**config.mk**
```make
export PLATFORM = asap7
export DESIGN_NAME = if_prefetch_flat
export DESIGN_NICKNAME = d
export VERILOG_FILES = /design/src/rtl/mips_pkg.sv /design/src/rtl/if_prefetch_if.sv /design/src/rtl/if_fifo.sv /design/src/rtl/if_prefetch.sv /design/src/flat_wrapper.sv
export SDC_FILE = /design/constraint.sdc
export NUM_CORES = 1
export LEC_CHECK = 0
export ABC_AREA = 1
export BUFFER_PORTS_ARGS = -buffer_cell BUFx2_ASAP7_75t_R
export CELL_PAD_IN_SITES_DETAIL_PLACEMENT = 2
export CELL_PAD_IN_SITES_GLOBAL_PLACEMENT = 2
export CORE_ASPECT_RATIO = 0.6
export CORE_MARGIN = 1
export CORE_UTILIZATION = 36
export CORNER = WC
export CTS_CLUSTER_SIZE = 24
export DETAILED_ROUTE_END_ITERATION = 8
export PLACE_DENSITY_LB_ADDON = 0.1
export SYNTH_ARGS = -nofsm -noshare
export SYNTH_HDL_FRONTEND = slang
export SYNTH_SLANG_ARGS = --single-unit
```
**constraint.sdc**
```tcl
# times in ps, capacitances in fF
create_clock -name clk -period 390 [get_ports clk]
set_input_delay 0 -clock clk [delete_from_list [all_inputs] [get_ports clk]]
set_output_delay 0 -clock clk [all_outputs]
set_load 5 [all_outputs]
```
**src/rtl/mips_pkg.sv**
```systemverilog
// Shared types and defaults for the MIPS fetch front end.
package mips_pkg;
  localparam int          ADDR_W_DEF   = 32;
  localparam logic [31:0] RESET_PC_DEF = 32'h0000_0000;

  typedef logic [ADDR_W_DEF-1:0] addr_t;
  typedef logic [31:0]           instr_t;

  typedef enum logic [1:0] {IDLE, WAIT, DISCARD} fetch_state_e;

  function automatic logic [31:0] sat_inc32(input logic [31:0] v);
    return (&v) ? v : v + 32'd1;
  endfunction
endpackage

```
**src/rtl/if_prefetch_if.sv**
```systemverilog
// Instruction-memory request/ack channel plus the decode-facing valid/ready channel.
interface if_prefetch_if #(parameter int ADDR_W = 32);
  import mips_pkg::*;

  logic              imem_req;
  logic [ADDR_W-1:0] imem_addr;
  logic              imem_ack;
  instr_t            imem_rdata;
  logic              out_valid;
  logic              out_ready;
  instr_t            out_instr;
  logic [ADDR_W-1:0] out_pc;

  modport master (
    output imem_req, imem_addr, out_valid, out_instr, out_pc,
    input  imem_ack, imem_rdata, out_ready
  );
  modport slave (
    input  imem_req, imem_addr, out_valid, out_instr, out_pc,
    output imem_ack, imem_rdata, out_ready
  );
endinterface

```
**src/rtl/if_fifo.sv**
```systemverilog
// Small synchronous FIFO of {instr, pc} entries with flush and occupancy count.
module if_fifo #(
  parameter int DEPTH = 4,
  parameter int W     = 64
) (
  input  logic                   clk,
  input  logic                   rst,
  input  logic                   flush,
  input  logic                   push,
  input  logic                   pop,
  input  logic [W-1:0]           wdata,
  output logic [W-1:0]           rdata,
  output logic [$clog2(DEPTH):0] count
);
  localparam int PW = $clog2(DEPTH);

  logic [W-1:0]  mem [DEPTH];
  logic [PW-1:0] wptr, rptr;
  logic          do_pop;

  assign do_pop = pop && (count != '0);
  // Head is forced to zero when empty so the outputs read zero after reset/flush.
  assign rdata  = (count != '0) ? mem[rptr] : '0;

  always_ff @(posedge clk or negedge rst) begin
    if (!rst) begin
      wptr  <= '0;
      rptr  <= '0;
      count <= '0;
    end else if (flush) begin
      wptr  <= '0;
      rptr  <= '0;
      count <= '0;
    end else begin
      if (push)   wptr <= wptr + 1'b1;
      if (do_pop) rptr <= rptr + 1'b1;
      case ({push, do_pop})
        2'b10:   count <= count + 1'b1;
        2'b01:   count <= count - 1'b1;
        default: ;
      endcase
    end
  end

  always_ff @(posedge clk) begin
    if (push) mem[wptr] <= wdata;
  end
endmodule

```
**src/rtl/if_prefetch.sv**
```systemverilog
// Fetch stage: one-outstanding imem requester feeding a prefetch FIFO toward decode.
// Define IF_PREFETCH_PERF_EN to add saturating fetch/flush performance counters.
module if_prefetch
  import mips_pkg::*;
#(
  parameter int                DEPTH    = 4,
  parameter int                ADDR_W   = ADDR_W_DEF,
  parameter logic [ADDR_W-1:0] RESET_PC = ADDR_W'(RESET_PC_DEF)
) (
  input  logic               clk,
  input  logic               rst,
  input  logic               clr,
  input  logic               redirect_valid,
  input  logic [ADDR_W-1:0]  redirect_pc,
  if_prefetch_if.master      bus,
  output logic [ADDR_W-1:0]  pc_out
`ifdef IF_PREFETCH_PERF_EN
  ,
  output logic [31:0]        perf_fetch_cnt,
  output logic [31:0]        perf_flush_cnt
`endif
);
  localparam int CW = $clog2(DEPTH) + 1;

  fetch_state_e      state, state_nxt;
  logic [ADDR_W-1:0] fetch_pc, hold_addr, flush_pc;
  logic [CW-1:0]     count;
  logic              flush, push, pop, room_after_push;
  logic [31+ADDR_W:0] head;

  assign flush    = clr | redirect_valid;
  assign flush_pc = clr ? RESET_PC : redirect_pc;
  assign pop      = bus.out_valid && bus.out_ready;
  assign push     = (state == WAIT) && bus.imem_ack && !flush;
  // After this push (and any pop) there must still be a slot for the next in-flight word.
  assign room_after_push = (count - CW'(pop)) < CW'(DEPTH - 1);

  if_fifo #(.DEPTH(DEPTH), .W(32 + ADDR_W)) u_fifo (
    .clk   (clk),
    .rst   (rst),
    .flush (flush),
    .push  (push),
    .pop   (pop),
    .wdata ({bus.imem_rdata, fetch_pc}),
    .rdata (head),
    .count (count)
  );

  assign bus.out_valid = (count != '0);
  assign bus.out_instr = head[ADDR_W +: 32];
  assign bus.out_pc    = head[ADDR_W-1:0];
  assign pc_out        = fetch_pc;

  always_ff @(posedge clk or negedge rst) begin
    if (!rst) state <= IDLE;
    else      state <= state_nxt;
  end

  always_comb begin
    state_nxt = state;
    unique case (state)
      IDLE:    if (flush || count < CW'(DEPTH)) state_nxt = WAIT;
      WAIT:    if (bus.imem_ack) state_nxt = (!flush && room_after_push) ? WAIT : IDLE;
               else if (flush)   state_nxt = DISCARD;
      DISCARD: if (bus.imem_ack) state_nxt = IDLE;
      default: state_nxt = IDLE;
    endcase
  end

  always_comb begin
    bus.imem_req  = 1'b0;
    bus.imem_addr = fetch_pc;
    unique case (state)
      WAIT:    bus.imem_req = 1'b1;
      // fetch_pc already points at the redirect target; keep presenting the old address.
      DISCARD: begin
        bus.imem_req  = 1'b1;
        bus.imem_addr = hold_addr;
      end
      default: ;
    endcase
  end

  always_ff @(posedge clk or negedge rst) begin
    if (!rst) begin
      fetch_pc  <= RESET_PC;
      hold_addr <= RESET_PC;
    end else begin
      if (flush)                             fetch_pc <= flush_pc;
      else if (state == WAIT && bus.imem_ack) fetch_pc <= fetch_pc + 1'b1;
      if (state == WAIT && !bus.imem_ack && flush) hold_addr <= fetch_pc;
    end
  end

`ifdef IF_PREFETCH_PERF_EN
  always_ff @(posedge clk or negedge rst) begin
    if (!rst) begin
      perf_fetch_cnt <= '0;
      perf_flush_cnt <= '0;
    end else begin
      if (push)  perf_fetch_cnt <= sat_inc32(perf_fetch_cnt);
      if (flush) perf_flush_cnt <= sat_inc32(perf_flush_cnt);
    end
  end
`endif
endmodule

```
**src/flat_wrapper.sv**
```systemverilog
// flat-port wrapper written by rule: the top's interface ports become plain ports
module if_prefetch_flat import mips_pkg::*;
#(
  parameter int                DEPTH    = 4,
  parameter int                ADDR_W   = ADDR_W_DEF,
  parameter logic [ADDR_W-1:0] RESET_PC = ADDR_W'(RESET_PC_DEF)
)
  (clk, rst, clr, redirect_valid, redirect_pc, pc_out, bus_imem_req, bus_imem_addr, bus_out_valid, bus_out_instr, bus_out_pc, bus_imem_ack, bus_imem_rdata, bus_out_ready);
  if_prefetch_if #(.ADDR_W(ADDR_W)) bus_i ();
  input  logic clk;
  input  logic rst;
  input  logic clr;
  input  logic redirect_valid;
  input  logic [ADDR_W-1:0] redirect_pc;
  output logic [ADDR_W-1:0] pc_out;
  output wire logic [$bits(bus_i.imem_req)-1:0] bus_imem_req;
  output wire logic [$bits(bus_i.imem_addr)-1:0] bus_imem_addr;
  output wire logic [$bits(bus_i.out_valid)-1:0] bus_out_valid;
  output wire logic [$bits(bus_i.out_instr)-1:0] bus_out_instr;
  output wire logic [$bits(bus_i.out_pc)-1:0] bus_out_pc;
  input wire logic [$bits(bus_i.imem_ack)-1:0] bus_imem_ack;
  input wire logic [$bits(bus_i.imem_rdata)-1:0] bus_imem_rdata;
  input wire logic [$bits(bus_i.out_ready)-1:0] bus_out_ready;
  assign bus_imem_req = bus_i.imem_req;
  assign bus_imem_addr = bus_i.imem_addr;
  assign bus_out_valid = bus_i.out_valid;
  assign bus_out_instr = bus_i.out_instr;
  assign bus_out_pc = bus_i.out_pc;
  assign bus_i.imem_ack = bus_imem_ack;
  assign bus_i.imem_rdata = bus_imem_rdata;
  assign bus_i.out_ready = bus_out_ready;
  if_prefetch #(.DEPTH(DEPTH), .ADDR_W(ADDR_W), .RESET_PC(RESET_PC)) u_core (.clk(clk), .rst(rst), .clr(clr), .redirect_valid(redirect_valid), .redirect_pc(redirect_pc), .bus(bus_i), .pc_out(pc_out));
endmodule
```
==> results of run 1 <==
## cells in the final DEF (no fill, tap or decap), types with 96 or more instances in the layout
cell type and instances:
OA21x2 175, NAND2x1 122, NOR2x1 117, BUFx3 96, BUFx2 465, AO21x1 383, NAND2x2 118, DFFHQNx1 256
AOI21x1 113, NOR2x2 121
## routing by layer
layer  track usage [%]  up-vias
M1                   -     7318
M2                28.9    11543
M3                22.3      945
M4                2.06      200
M5                1.66        0
M6                   0        0
M7                   0        -
## worst paths after layout
path	endpoint	start	slack [ps]	cells after the start
hold / removal	u_core.pc_out[1]	redirect_pc[1]	7	6
hold reg to reg	u_core.u_fifo.mem[0][37]	u_core.u_fifo.mem[0][37]	97	2
setup / recovery	u_core.u_fifo.mem[3][34]	u_core.state[0]	-109	11
max in group asynchronous	u_core.hold_addr[25]	rst	207	8
setup reg to reg	u_core.u_fifo.mem[3][34]	u_core.state[0]	-109	11
min in group asynchronous	u_core.hold_addr[2]	rst	19	7
## final cells by class
cell class / count / area, µm² / share of cell area (%)
inverters: 57 / 2.86 / 0.861
clock inverters: 6 / 0.525 / 0.158
repair buffers: 736 / 75.9 / 22.9
multi-input cells: 1273 / 134 / 40.5
well taps: 183 / 5.34 / 1.61
flip-flops and latches: 329 / 102 / 30.8
repair inverters: 1 / 0.102 / 0.0308
tie cells: 73 / 3.19 / 0.963
clock buffers: 27 / 7.06 / 2.13
## critical path, stage by stage (launching register included)
cell and delay [ps]:
DFFASRHQNx1 107, INVx3 24, BUFx6f 27, AND3x4 37, NAND2x2 17, BUFx6f 29
OR3x2 70, BUFx3 40, BUFx6f 32, BUFx12f 32, NAND2x2 17, OA21x2 34
## sequential cells by signal, summed over array words and instances (netlist names)
| register | cells |
|---|---|
| u_core.state | 2 |
| u_core.hold_addr | 32 |
| u_core.u_fifo.rptr | 2 |
| u_core.pc_out | 32 |
| u_core.u_fifo.wptr | 2 |
| u_core.u_fifo.mem | 256 |
| u_core.u_fifo.count | 3 |
## cell usage after synthesis (all sizes together), types with 3 or more instances
cell	instances	area, µm²
BUF	137	13.8
OA21	175	17.9
DFFHQN	256	74.6
AO32	3	0.350
AO21	433	38.6
OAI21	16	1.87
AOI22	10	1.46
INV	57	2.58
NOR2	238	21.1
DFFASRHQN	73	27.7
AND2	15	1.37
AND3	11	1.20
OR3	6	0.525
NAND2	240	21.3
AOI21	113	13.2
## power by group through the flow
stage | Combinational, mW | Sequential (mW) | Clock, mW
after floorplan | 1.21 | 1.32 | 0
after global placement | 1.58 | 1.33 | 0
after detailed placement | 1.60 | 1.34 | 0
after CTS | 1.81 | 1.32 | 0.593
after global routing | 1.96 | 1.35 | 0.618
final | 1.88 | 1.33 | 0.590
## per-stage QoR
stage / setup slack (ps) / power [mW] / instances / area, µm²
after floorplan: -21.9 / 2.53 / 1866 / 251
after global placement: -33.6 / 2.91 / 2280 / 271
after detailed placement: -42.0 / 2.94 / 2280 / 271
after CTS: -100 / 3.72 / 2617 / 311
after global routing: -121 / 3.92 / 2685 / 332
final: -109 / 3.80 / 2685 / 332
## cells by family (layout without fill, tap and decap cells)
group,Yosys count,in the layout,share of synthesized area (%)
compound gates,755,755,31.0
xor+xnor,1,1,0.0671
buf+inv,194,827,6.85
flops,329,329,42.8
other cells,1,73,0.0183
simple gates,514,517,19.3
## timing repair
| item | 4_1_cts | 5_1_grt |
|---|---|---|
| cloned | 13 | 34 |
| hold endpoints to repair | 241 | 0 |
| hold buffers | 273 | 0 |
| setup endpoints to repair | 442 | 454 |
| setup buffers | 18 | 37 |
| resized for setup | 290 | 266 |
| pin swaps | 16 | 46 |
==> key figures, run 1 <==
Timing
  • Worst hold slack: 6.80 ps
  • Fin. Hold Viols: 0
  • Pins over their slew limit: 0
  • Fin crit share: 128%
  • Post-route setup TNS: -32279 ps
  • Max-slew headroom: 46.1%
  • Minimum clock period: 499 ps
  • Final Skew: 17.0 ps
  • # setup viols final: 437
  • Slew @ Worst Pin: 172 ps
  • RSZ-0062 raised after global routing: true
  • Worst Slack Setup Final: -109 ps
  • Max Freq: 2.00 GHz

Run status
  • Failing checks: negative setup slack
  • Status: finished with violations

Floorplanning
  • Initial core utilization: 36.5%
  • # rows: 73
  • Die Ht: 22.0 µm
  • Top-level I/O count: 200
  • Core area: 655 µm²
  • Die X: 35.3 µm
  • Die area: 774 µm²

Routing
  • DRT Pass-1 Iters: 3
  • Top sig layer: M5
  • Drt first-iter violations: 356
  • Routed Antenna Nets: 0
  • Via count: 20006
  • Vias per cell: 7.45
  • WL M2: 3520 µm
  • Drt drc: 0
  • Routed wire per std cell: 2.96 µm
  • M4 wire length: 518 µm
  • M3 WL: 3720 µm
  • Routed WL: 7950 µm

Global routing
  • First-pass GRT wire length: 11000 µm
  • Number of global-route vias before repair: 18891
  • Largest net degree at the start of global routing: 33
  • GRT overflow: 0
  • GRT Total Usage: 11.3%

Worst setup path
  • CP Capture Type: flip-flop
  • Critical Path Source Type: flip-flop
  • WP data arrival: 600 ps
  • Critical path class: reg -> reg
  • Worst Path Max Fanout: 6
  • Critical Path RT: 491 ps

Clock network
  • Worst-Skew Late Latency: 133 ps
  • CTS Root Cell: BUFx8
  • Clock tree buffer depth: 3
  • Clock-pin slew on the worst setup and hold paths: 30 ps
  • CTS Sinks: 329
  • Total CTS buffers: 19
  • CTS tree: done
  • H-tree depth: 1

Power and ir drop
  • Clock Power Share: 15.5%
  • Lkg Pwr: 4820 nW
  • Seq pwr share: 35.1%
  • Power Internal: 2.35 mW
  • Net switching power figure: 1.45 mW
  • P per Cell Area: 11500 nW/µm²
  • VDD IR max: 3.98 mV
  • Combinational share of power: 49.4%
  • Switching part of the total: 38.2%

Run
  • Max-cap violations: 0

Logic synthesis
  • Yosys reg bits: 329
  • Cell area after synthesis: 239 µm²
  • Most used flip-flop cell after synthesis: DFFHQNx1
  • Async set or reset register ratio after synthesis: 22.2%
  • Distinct cells, synth: 35
  • Synth Area per Inst: 0.133 µm²
  • YS warnings: 1
  • Register area share after synthesis: 42.8%
  • Syn Inst Count: 1794

Place
  • HPWL after DPL: 4730 µm
  • Final Wtd Congestion: 0.565
  • Port bufs: 199

Finish
  • ANT cells: 0
  • Final Core Density: 50.7%
  • Share of layout cells above drive strength 1: 50.7%
  • Layout Nets: 2560
  • Fillers: 4144
  • P&R area growth vs syn: 38.8%

Worst hold path
  • Hold Crit Class: in -> reg
Power figures use the tool's default switching activity.
==> run 2, diff against run 1 <==
--- a/config.mk
+++ b/config.mk
@@ -15,6 +15,7 @@
 export CORNER = WC
 export CTS_CLUSTER_SIZE = 24
 export DETAILED_ROUTE_END_ITERATION = 8
+export MAX_ROUTING_LAYER = M5
 export PLACE_DENSITY_LB_ADDON = 0.1
 export SYNTH_ARGS = -nofsm -noshare
 export SYNTH_HDL_FRONTEND = slang
==> key figures, run 2 (same netlist as run 1, synthesis figures left out) <==
Routing
  • WL M2: 3710 µm (+5.4%)
  • DRT Pass-1 Iters: 4 (+1)
  • Drt drc: 0 (unchanged)
  • M3 WL: 3940 µm (+5.9%)
  • Routed Antenna Nets: 0 (unchanged)
  • Vias per cell: 7.60 (+2.0%)
  • Routed WL: 8440 µm (+6.1%)
  • Drt first-iter violations: 331 (-7.0%)
  • Via count: 20648 (+3.2%)
  • Routed wire per std cell: 3.10 µm (+4.8%)
  • M4 wire length: 575 µm (+11%)

Global routing
  • GRT overflow: 0 (unchanged)
  • Number of global-route vias before repair: 19057 (+0.88%)
  • GRT Total Usage: 15.2% (+3.9 points)
  • First-pass GRT wire length: 11300 µm (+3.0%)
  • Largest net degree at the start of global routing: 33 (unchanged)

Finish
  • Top reg by flops: u_core.u_fifo.mem
  • ANT cells: 0 (unchanged)
  • Final Core Density: 52.4% (+1.7 points)
  • Most common cell after layout, fill and taps aside: BUFx2
  • Commonest non-fill, non-tap cells in the layout: BUFx2, AO21x1, DFFHQNx1, OA21x2, NAND2x2
  • P&R area growth vs syn: 43.4%
  • Max reg flops: 256 (unchanged)
  • Share of layout cells above drive strength 1: 52.9% (+2.2 points)
  • Layout Nets: 2594 (+1.3%)

Place
  • Pre-CTS setup slack: -43.4 ps (-1.41 ps)
  • HPWL after DPL: 4740 µm (+0.13%)
  • Port bufs: 199 (unchanged)
  • Final Wtd Congestion: 0.630 (+11%)

Run
  • Max-cap violations: 0 (unchanged)

Worst setup path
  • Reg2Reg Launch Point: u_core.state[0]
  • WP data arrival: 605 ps (+5 ps)
  • FF-to-FF path depth: 11 (unchanged)
  • R2R Setup Slk: -112 ps (-3 ps)
  • Critical Path Source Type: flip-flop
  • Critical Path End: u_core.u_fifo.mem[3][48]
  • Critical path class: reg -> reg
  • Worst flop-to-flop path endpoint: u_core.u_fifo.mem[3][48]
  • Critical Path RT: 493 ps (+2 ps)
  • Worst Path Max Fanout: 6 (unchanged)
  • Critical path launch point: u_core.state[0]
  • CP Capture Type: flip-flop

Timing
  • Minimum clock period: 502 ps (+3.07 ps)
  • Pins over their slew limit: 0 (unchanged)
  • Slew @ Worst Pin: 173 ps (+0.436 ps)
  • # setup viols final: 445 (+1.8%)
  • Final Skew: 13.6 ps (-3.41 ps)
  • Max Freq: 1.99 GHz (-0.61%)
  • RSZ-0062 raised after global routing: true
  • Max-slew headroom: 46.0% (-0.14 points)
  • Worst Slack Setup Final: -112 ps (-3.07 ps)
  • Fin. Hold Viols: 0 (unchanged)
  • Fin crit share: 129% (+0.79 points)

Floorplanning
  • # rows: 73 (unchanged)
  • Die Ht: 22.0 µm (unchanged)
  • Initial core utilization: 36.5% (unchanged)
  • Die area: 774 µm² (unchanged)
  • Core area: 655 µm² (unchanged)
  • Top-level I/O count: 200 (unchanged)
  • Die X: 35.3 µm (unchanged)

Clock network
  • H-tree depth: 1 (unchanged)
  • Clock tree buffer depth: 3 (unchanged)
  • Clock-pin slew on the worst setup and hold paths: 24 ps (-6 ps)
  • Worst-Skew Late Latency: 130 ps (-3 ps)
  • Total CTS buffers: 19 (unchanged)
  • CTS Sinks: 329 (unchanged)
  • CTS tree: done
  • CTS Root Cell: BUFx8

Power and ir drop
  • Lkg Pwr: 5230 nW (+8.7%)
  • P per Cell Area: 11400 nW/µm² (-0.98%)
  • VDD IR max: 4.05 mV (+1.8%)

Worst hold path
  • Hold Path Origin: redirect_pc[13]
  • Hold Crit Class: in -> reg

Run status
  • Failing checks: negative setup slack
  • Status: finished with violations
## run 2: changes by cell type in the layout (fill, tap and decap cells not counted), sizes merged
cell,delta
BUF,+35
INV,-1
AND2,+1
AND3,-2
## run 2: layout make-up
class / instances / area, µm²
repair buffers: 771 / 84.8
flip-flops and latches: 329 / 102
multi-input cells: 1272 / 136
tie cells: 73 / 3.19
fillers: 4176 / 312
clock buffers: 27 / 7.36
inverters: 57 / 2.90
clock inverters: 5 / 0.467
well taps: 183 / 5.34
repair inverters: 1 / 0.102
## run 2: worst min path at each step
stage	to	slack (ps)	depth (start not counted)
finish	u_core.pc_out[13]	7	7
global route	u_core.pc_out[13]	-0.3	7
CTS	u_core.pc_out[8]	2	7
global placement	u_core.hold_addr[0]	20	1
floorplan	u_core.hold_addr[0]	-28	0
detailed placement	u_core.hold_addr[5]	23	1
## run 2: repair_timing
action / 4_1_cts / 5_1_grt
setup buffers: 29 / 47
endpoints found under the hold margin: 241 / 0
pin swaps: 24 / 23
gates resized for setup: 391 / 327
hold buffers: 267 / 0
setup endpoints to repair: 444 / 454
cloned: 30 / 40
## run 2: metrics by stage
step / power [mW] / cells / hold WS (ps) / setup TNS, ps / instance area, µm²
global placement: 2.91 / 2281 / 20.4 / -5754 / 271
global route: 4.01 / 2718 / -0.327 / -40698 / 343
floorplan: 2.53 / 1866 / -28.2 / -3391 / 251
CTS: 3.79 / 2639 / 1.64 / -22474 / 318
finish: 3.89 / 2718 / 7.23 / -34966 / 343
detailed placement: 2.94 / 2281 / 22.8 / -7515 / 271
## run 2: per-layer routing
metal	global-route usage, %	share of wire, %	up-vias
M1	-	-	7382
M2	30.4	44	12027
M3	22.7	47	1044
M4	1.84	6.8	195
M5	1.80	2.4	0
M6	-	0	0
M7	-	0	-
## run 2: power by group
part	total, mW	internal (mW)	switching, mW
Combinational	1.94	0.959	0.973
Sequential	1.35	1.13	0.223
Clock	0.605	0.316	0.289
Total	3.89	2.40	1.48
## run 2: critical path, stage by stage (launching register included)
cell and delay, ps:
DFFASRHQNx1 109, INVx3 24, BUFx6f 27, BUFx6f 20
AND3x4 37, NAND2x2 22, OR3x2 76, BUFx3 40
BUFx6f 33, BUFx12f 33, NAND2x1 17, OA21x2 34
==> run 3, diff against run 2 <==
--- a/config.mk
+++ b/config.mk
@@ -11,12 +11,12 @@
 export CELL_PAD_IN_SITES_GLOBAL_PLACEMENT = 2
 export CORE_ASPECT_RATIO = 0.6
 export CORE_MARGIN = 1
-export CORE_UTILIZATION = 36
+export CORE_UTILIZATION = 43
 export CORNER = WC
 export CTS_CLUSTER_SIZE = 24
 export DETAILED_ROUTE_END_ITERATION = 8
 export MAX_ROUTING_LAYER = M5
-export PLACE_DENSITY_LB_ADDON = 0.1
+export PLACE_DENSITY = 0.88
 export SYNTH_ARGS = -nofsm -noshare
 export SYNTH_HDL_FRONTEND = slang
 export SYNTH_SLANG_ARGS = --single-unit
==> constraint.sdc (replaced) <==
# times in ps, capacitances in fF
create_clock -name clk -period 630 [get_ports clk]
set_input_delay 0 -clock clk [delete_from_list [all_inputs] [get_ports clk]]
set_output_delay 0 -clock clk [all_outputs]
set_load 5 [all_outputs]
==> key figures, run 3 (same netlist as run 1, synthesis figures left out) <==
Routing
  • Drt first-iter violations: 256 (-23%)
  • Routed Antenna Nets: 0 (unchanged)
  • Drt drc: 0 (unchanged)
  • Via count: 19011 (-7.9%)
  • Routed WL: 7280 µm (-14%)
  • Vias per cell: 7.63 (+0.38%)
  • Routed wire per std cell: 2.92 µm (-5.9%)
  • WL M2: 2790 µm (-25%)
  • M3 WL: 3710 µm (-5.9%)
  • M4 wire length: 565 µm (-1.7%)
  • DRT Pass-1 Iters: 4 (unchanged)

Floorplanning
  • Initial core utilization: 43.5% (+6.9 points)
  • Die Ht: 20.3 µm (-7.7%)
  • Top-level I/O count: 200 (unchanged)
  • Die area: 657 µm² (-15%)
  • Core area: 550 µm² (-16%)
  • # rows: 67 (-8.2%)
  • Die X: 32.4 µm (-8.0%)

Worst hold path
  • Hold Crit Class: in -> reg

Timing
  • Fin crit share: 96.1%
  • Fin. Hold Viols: 0 (unchanged)
  • Final Skew: 13.9 ps (+0.327 ps)
  • Post-route setup TNS: 0 ps (+34966 ps)
  • Minimum clock period: 606 ps
  • # setup viols final: 0 (-100%)
  • Slew @ Worst Pin: 270 ps (+97.5 ps)
  • Max Freq: 1.65 GHz
  • Max-slew headroom: 15.5% (-30 points)
  • Pins over their slew limit: 0 (unchanged)
  • RSZ-0062 raised after global routing: false

Place
  • HPWL after DPL: 4100 µm (-13%)
  • Port bufs: 199 (unchanged)
  • Final Wtd Congestion: 0.674 (+7.0%)

Clock network
  • CTS Root Cell: BUFx8
  • Clock tree buffer depth: 3 (unchanged)
  • Clock-pin slew on the worst setup and hold paths: 27 ps (+3 ps)
  • CTS Sinks: 329 (unchanged)
  • CTS tree: done
  • Worst-Skew Late Latency: 131 ps (about the same)
  • H-tree depth: 1 (unchanged)
  • Total CTS buffers: 19 (unchanged)

Worst setup path
  • WP data arrival: 606 ps (about the same)
  • Largest stage delay, worst path: 108 ps (about the same)
  • CP Capture Type: output pin
  • Worst Path Max Fanout: 30 (+24)
  • Worst path cell trace: INVx3, NOR2x1, BUFx5, NAND2x1, OA21x2, BUFx2
  • Critical Path Source Type: flip-flop
  • Critical path class: reg -> out
  • Critical Path RT: 630 ps (+137 ps)
  • Critical path's slowest cell: NOR2x1

Finish
  • Top reg by flops: u_core.u_fifo.mem
  • Layout Nets: 2382 (-8.2%)
  • Fillers: 3709 (-11%)
  • ANT cells: 0 (unchanged)
  • Share of layout cells above drive strength 1: 36.9% (-16 points)
  • P&R area growth vs syn: 18.7%
  • Commonest non-fill, non-tap cells in the layout: BUFx2, AO21x1, DFFHQNx1, NOR2x1, NAND2x1
  • Area occupied by multi-input gates: 120 µm² (-12%)
  • FF+latch area: 102 µm² (unchanged)
  • Most common cell after layout, fill and taps aside: BUFx2
  • Max reg flops: 256 (unchanged)

Global routing
  • GRT Total Usage: 17.0% (+1.9 points)
  • GRT overflow: 0 (unchanged)
  • Largest net degree at the start of global routing: 74 (+120%)
  • First-pass GRT wire length: 10900 µm (-3.1%)
  • Number of global-route vias before repair: 18804 (-1.3%)

Power and ir drop
  • Total power: 2.17 mW (-44%)
  • P per Cell Area: 7650 nW/µm² (-33%)
  • VDD IR max: 2.47 mV (-39%)
  • Lkg Pwr: 3420 nW (-35%)

Run
  • Max-cap violations: 0 (unchanged)

Run status
  • Status: finished, final reports clean
## run 3: cell types whose count changed in the layout (fill, tap and decap cells not counted), moves of 3 or more
cell,before,now
BUFx4f,20,2
NAND2x2,146,6
BUFx4,5,0
BUFx3,93,16
INVx5,4,1
NOR2x2,130,4
BUFx6f,100,11
NAND2x1,94,234
NOR2x1,108,234
BUFx5,2,8
BUFx12f,93,0
BUFx2,455,531
INVx1,47,51
BUFx16f,20,16
## run 3: critical path, delay by kind of cell (launching register included)
kind / cells / cell delay, ps
buf+inv: 3 / 178
flops: 1 / 107
compound gates: 1 / 34
simple gates: 2 / 136
## run 3: final timing paths
check | slack [ps] | startpoint | depth (start not counted) | endpoint
min | 6 | redirect_pc[22] | 7 | u_core.pc_out[22]
max reg2reg | 45 | u_core.state[1] | 10 | u_core.pc_out[10]
min reg2reg | 97 | u_core.u_fifo.mem[3][40] | 2 | u_core.u_fifo.mem[3][40]
max in group asynchronous | 536 | rst | 6 | u_core.u_fifo.count[2]
max | 24 | u_core.state[0] | 6 | bus_imem_addr[27]
min in group asynchronous | 9 | rst | 5 | u_core.hold_addr[23]
## run 3: power by group
part | total [mW] | switching, mW | internal [mW] | leakage (nW)
clock network | 0.378 | 0.178 | 0.200 | 168
registers | 0.806 | 0.108 | 0.697 | 1000
logic | 0.986 | 0.553 | 0.431 | 2250
## run 3: final cells by class
type / instances / share of cell area, %
Multi-Input combinational cell: 1270 / 42.4
Tap cell: 168 / 1.73
Sequential cell: 329 / 36.1
Tie cell: 73 / 1.13
Timing Repair Buffer: 562 / 14.9
Clock inverter: 4 / 0.144
Clock buffer: 30 / 2.68
Inverter: 57 / 0.946
## run 3: per-layer routing
layer  track usage [%]  vias to the layer above  share of wire (%)
M6                   -                        0                  0
M3                28.7                     1007                 51
M1                   -                     6958                  -
M7                   -                        -                  0
M2                30.2                    10820                 38
M4                2.31                      226                7.8
M5                2.01                        0                2.9
## run 3: stage by stage
stage / instances / utilization [%] / cell area, µm² / hold WS [ps] / setup slack, ps
2_1_floorplan: 1866 / - / 242 / -28.2 / 212
3_3_place_gp: 2141 / 45.9 / 252 / 34.9 / 125
3_5_place_dp: 2141 / 45.9 / 252 / 36.4 / 116
4_1_cts: 2490 / 51.5 / 283 / 0.286 / 0.673
5_1_grt: 2493 / 51.6 / 284 / 0.430 / 4.85
6_report: 2493 / 51.6 / 284 / 5.69 / 24.3
## run 3: what timing repair did
action                     CTS  global route
gates resized for setup      2             0
setup endpoints to repair    9            11
setup buffers                0             2
hold buffers               315             1
hold endpoints to repair   202             1
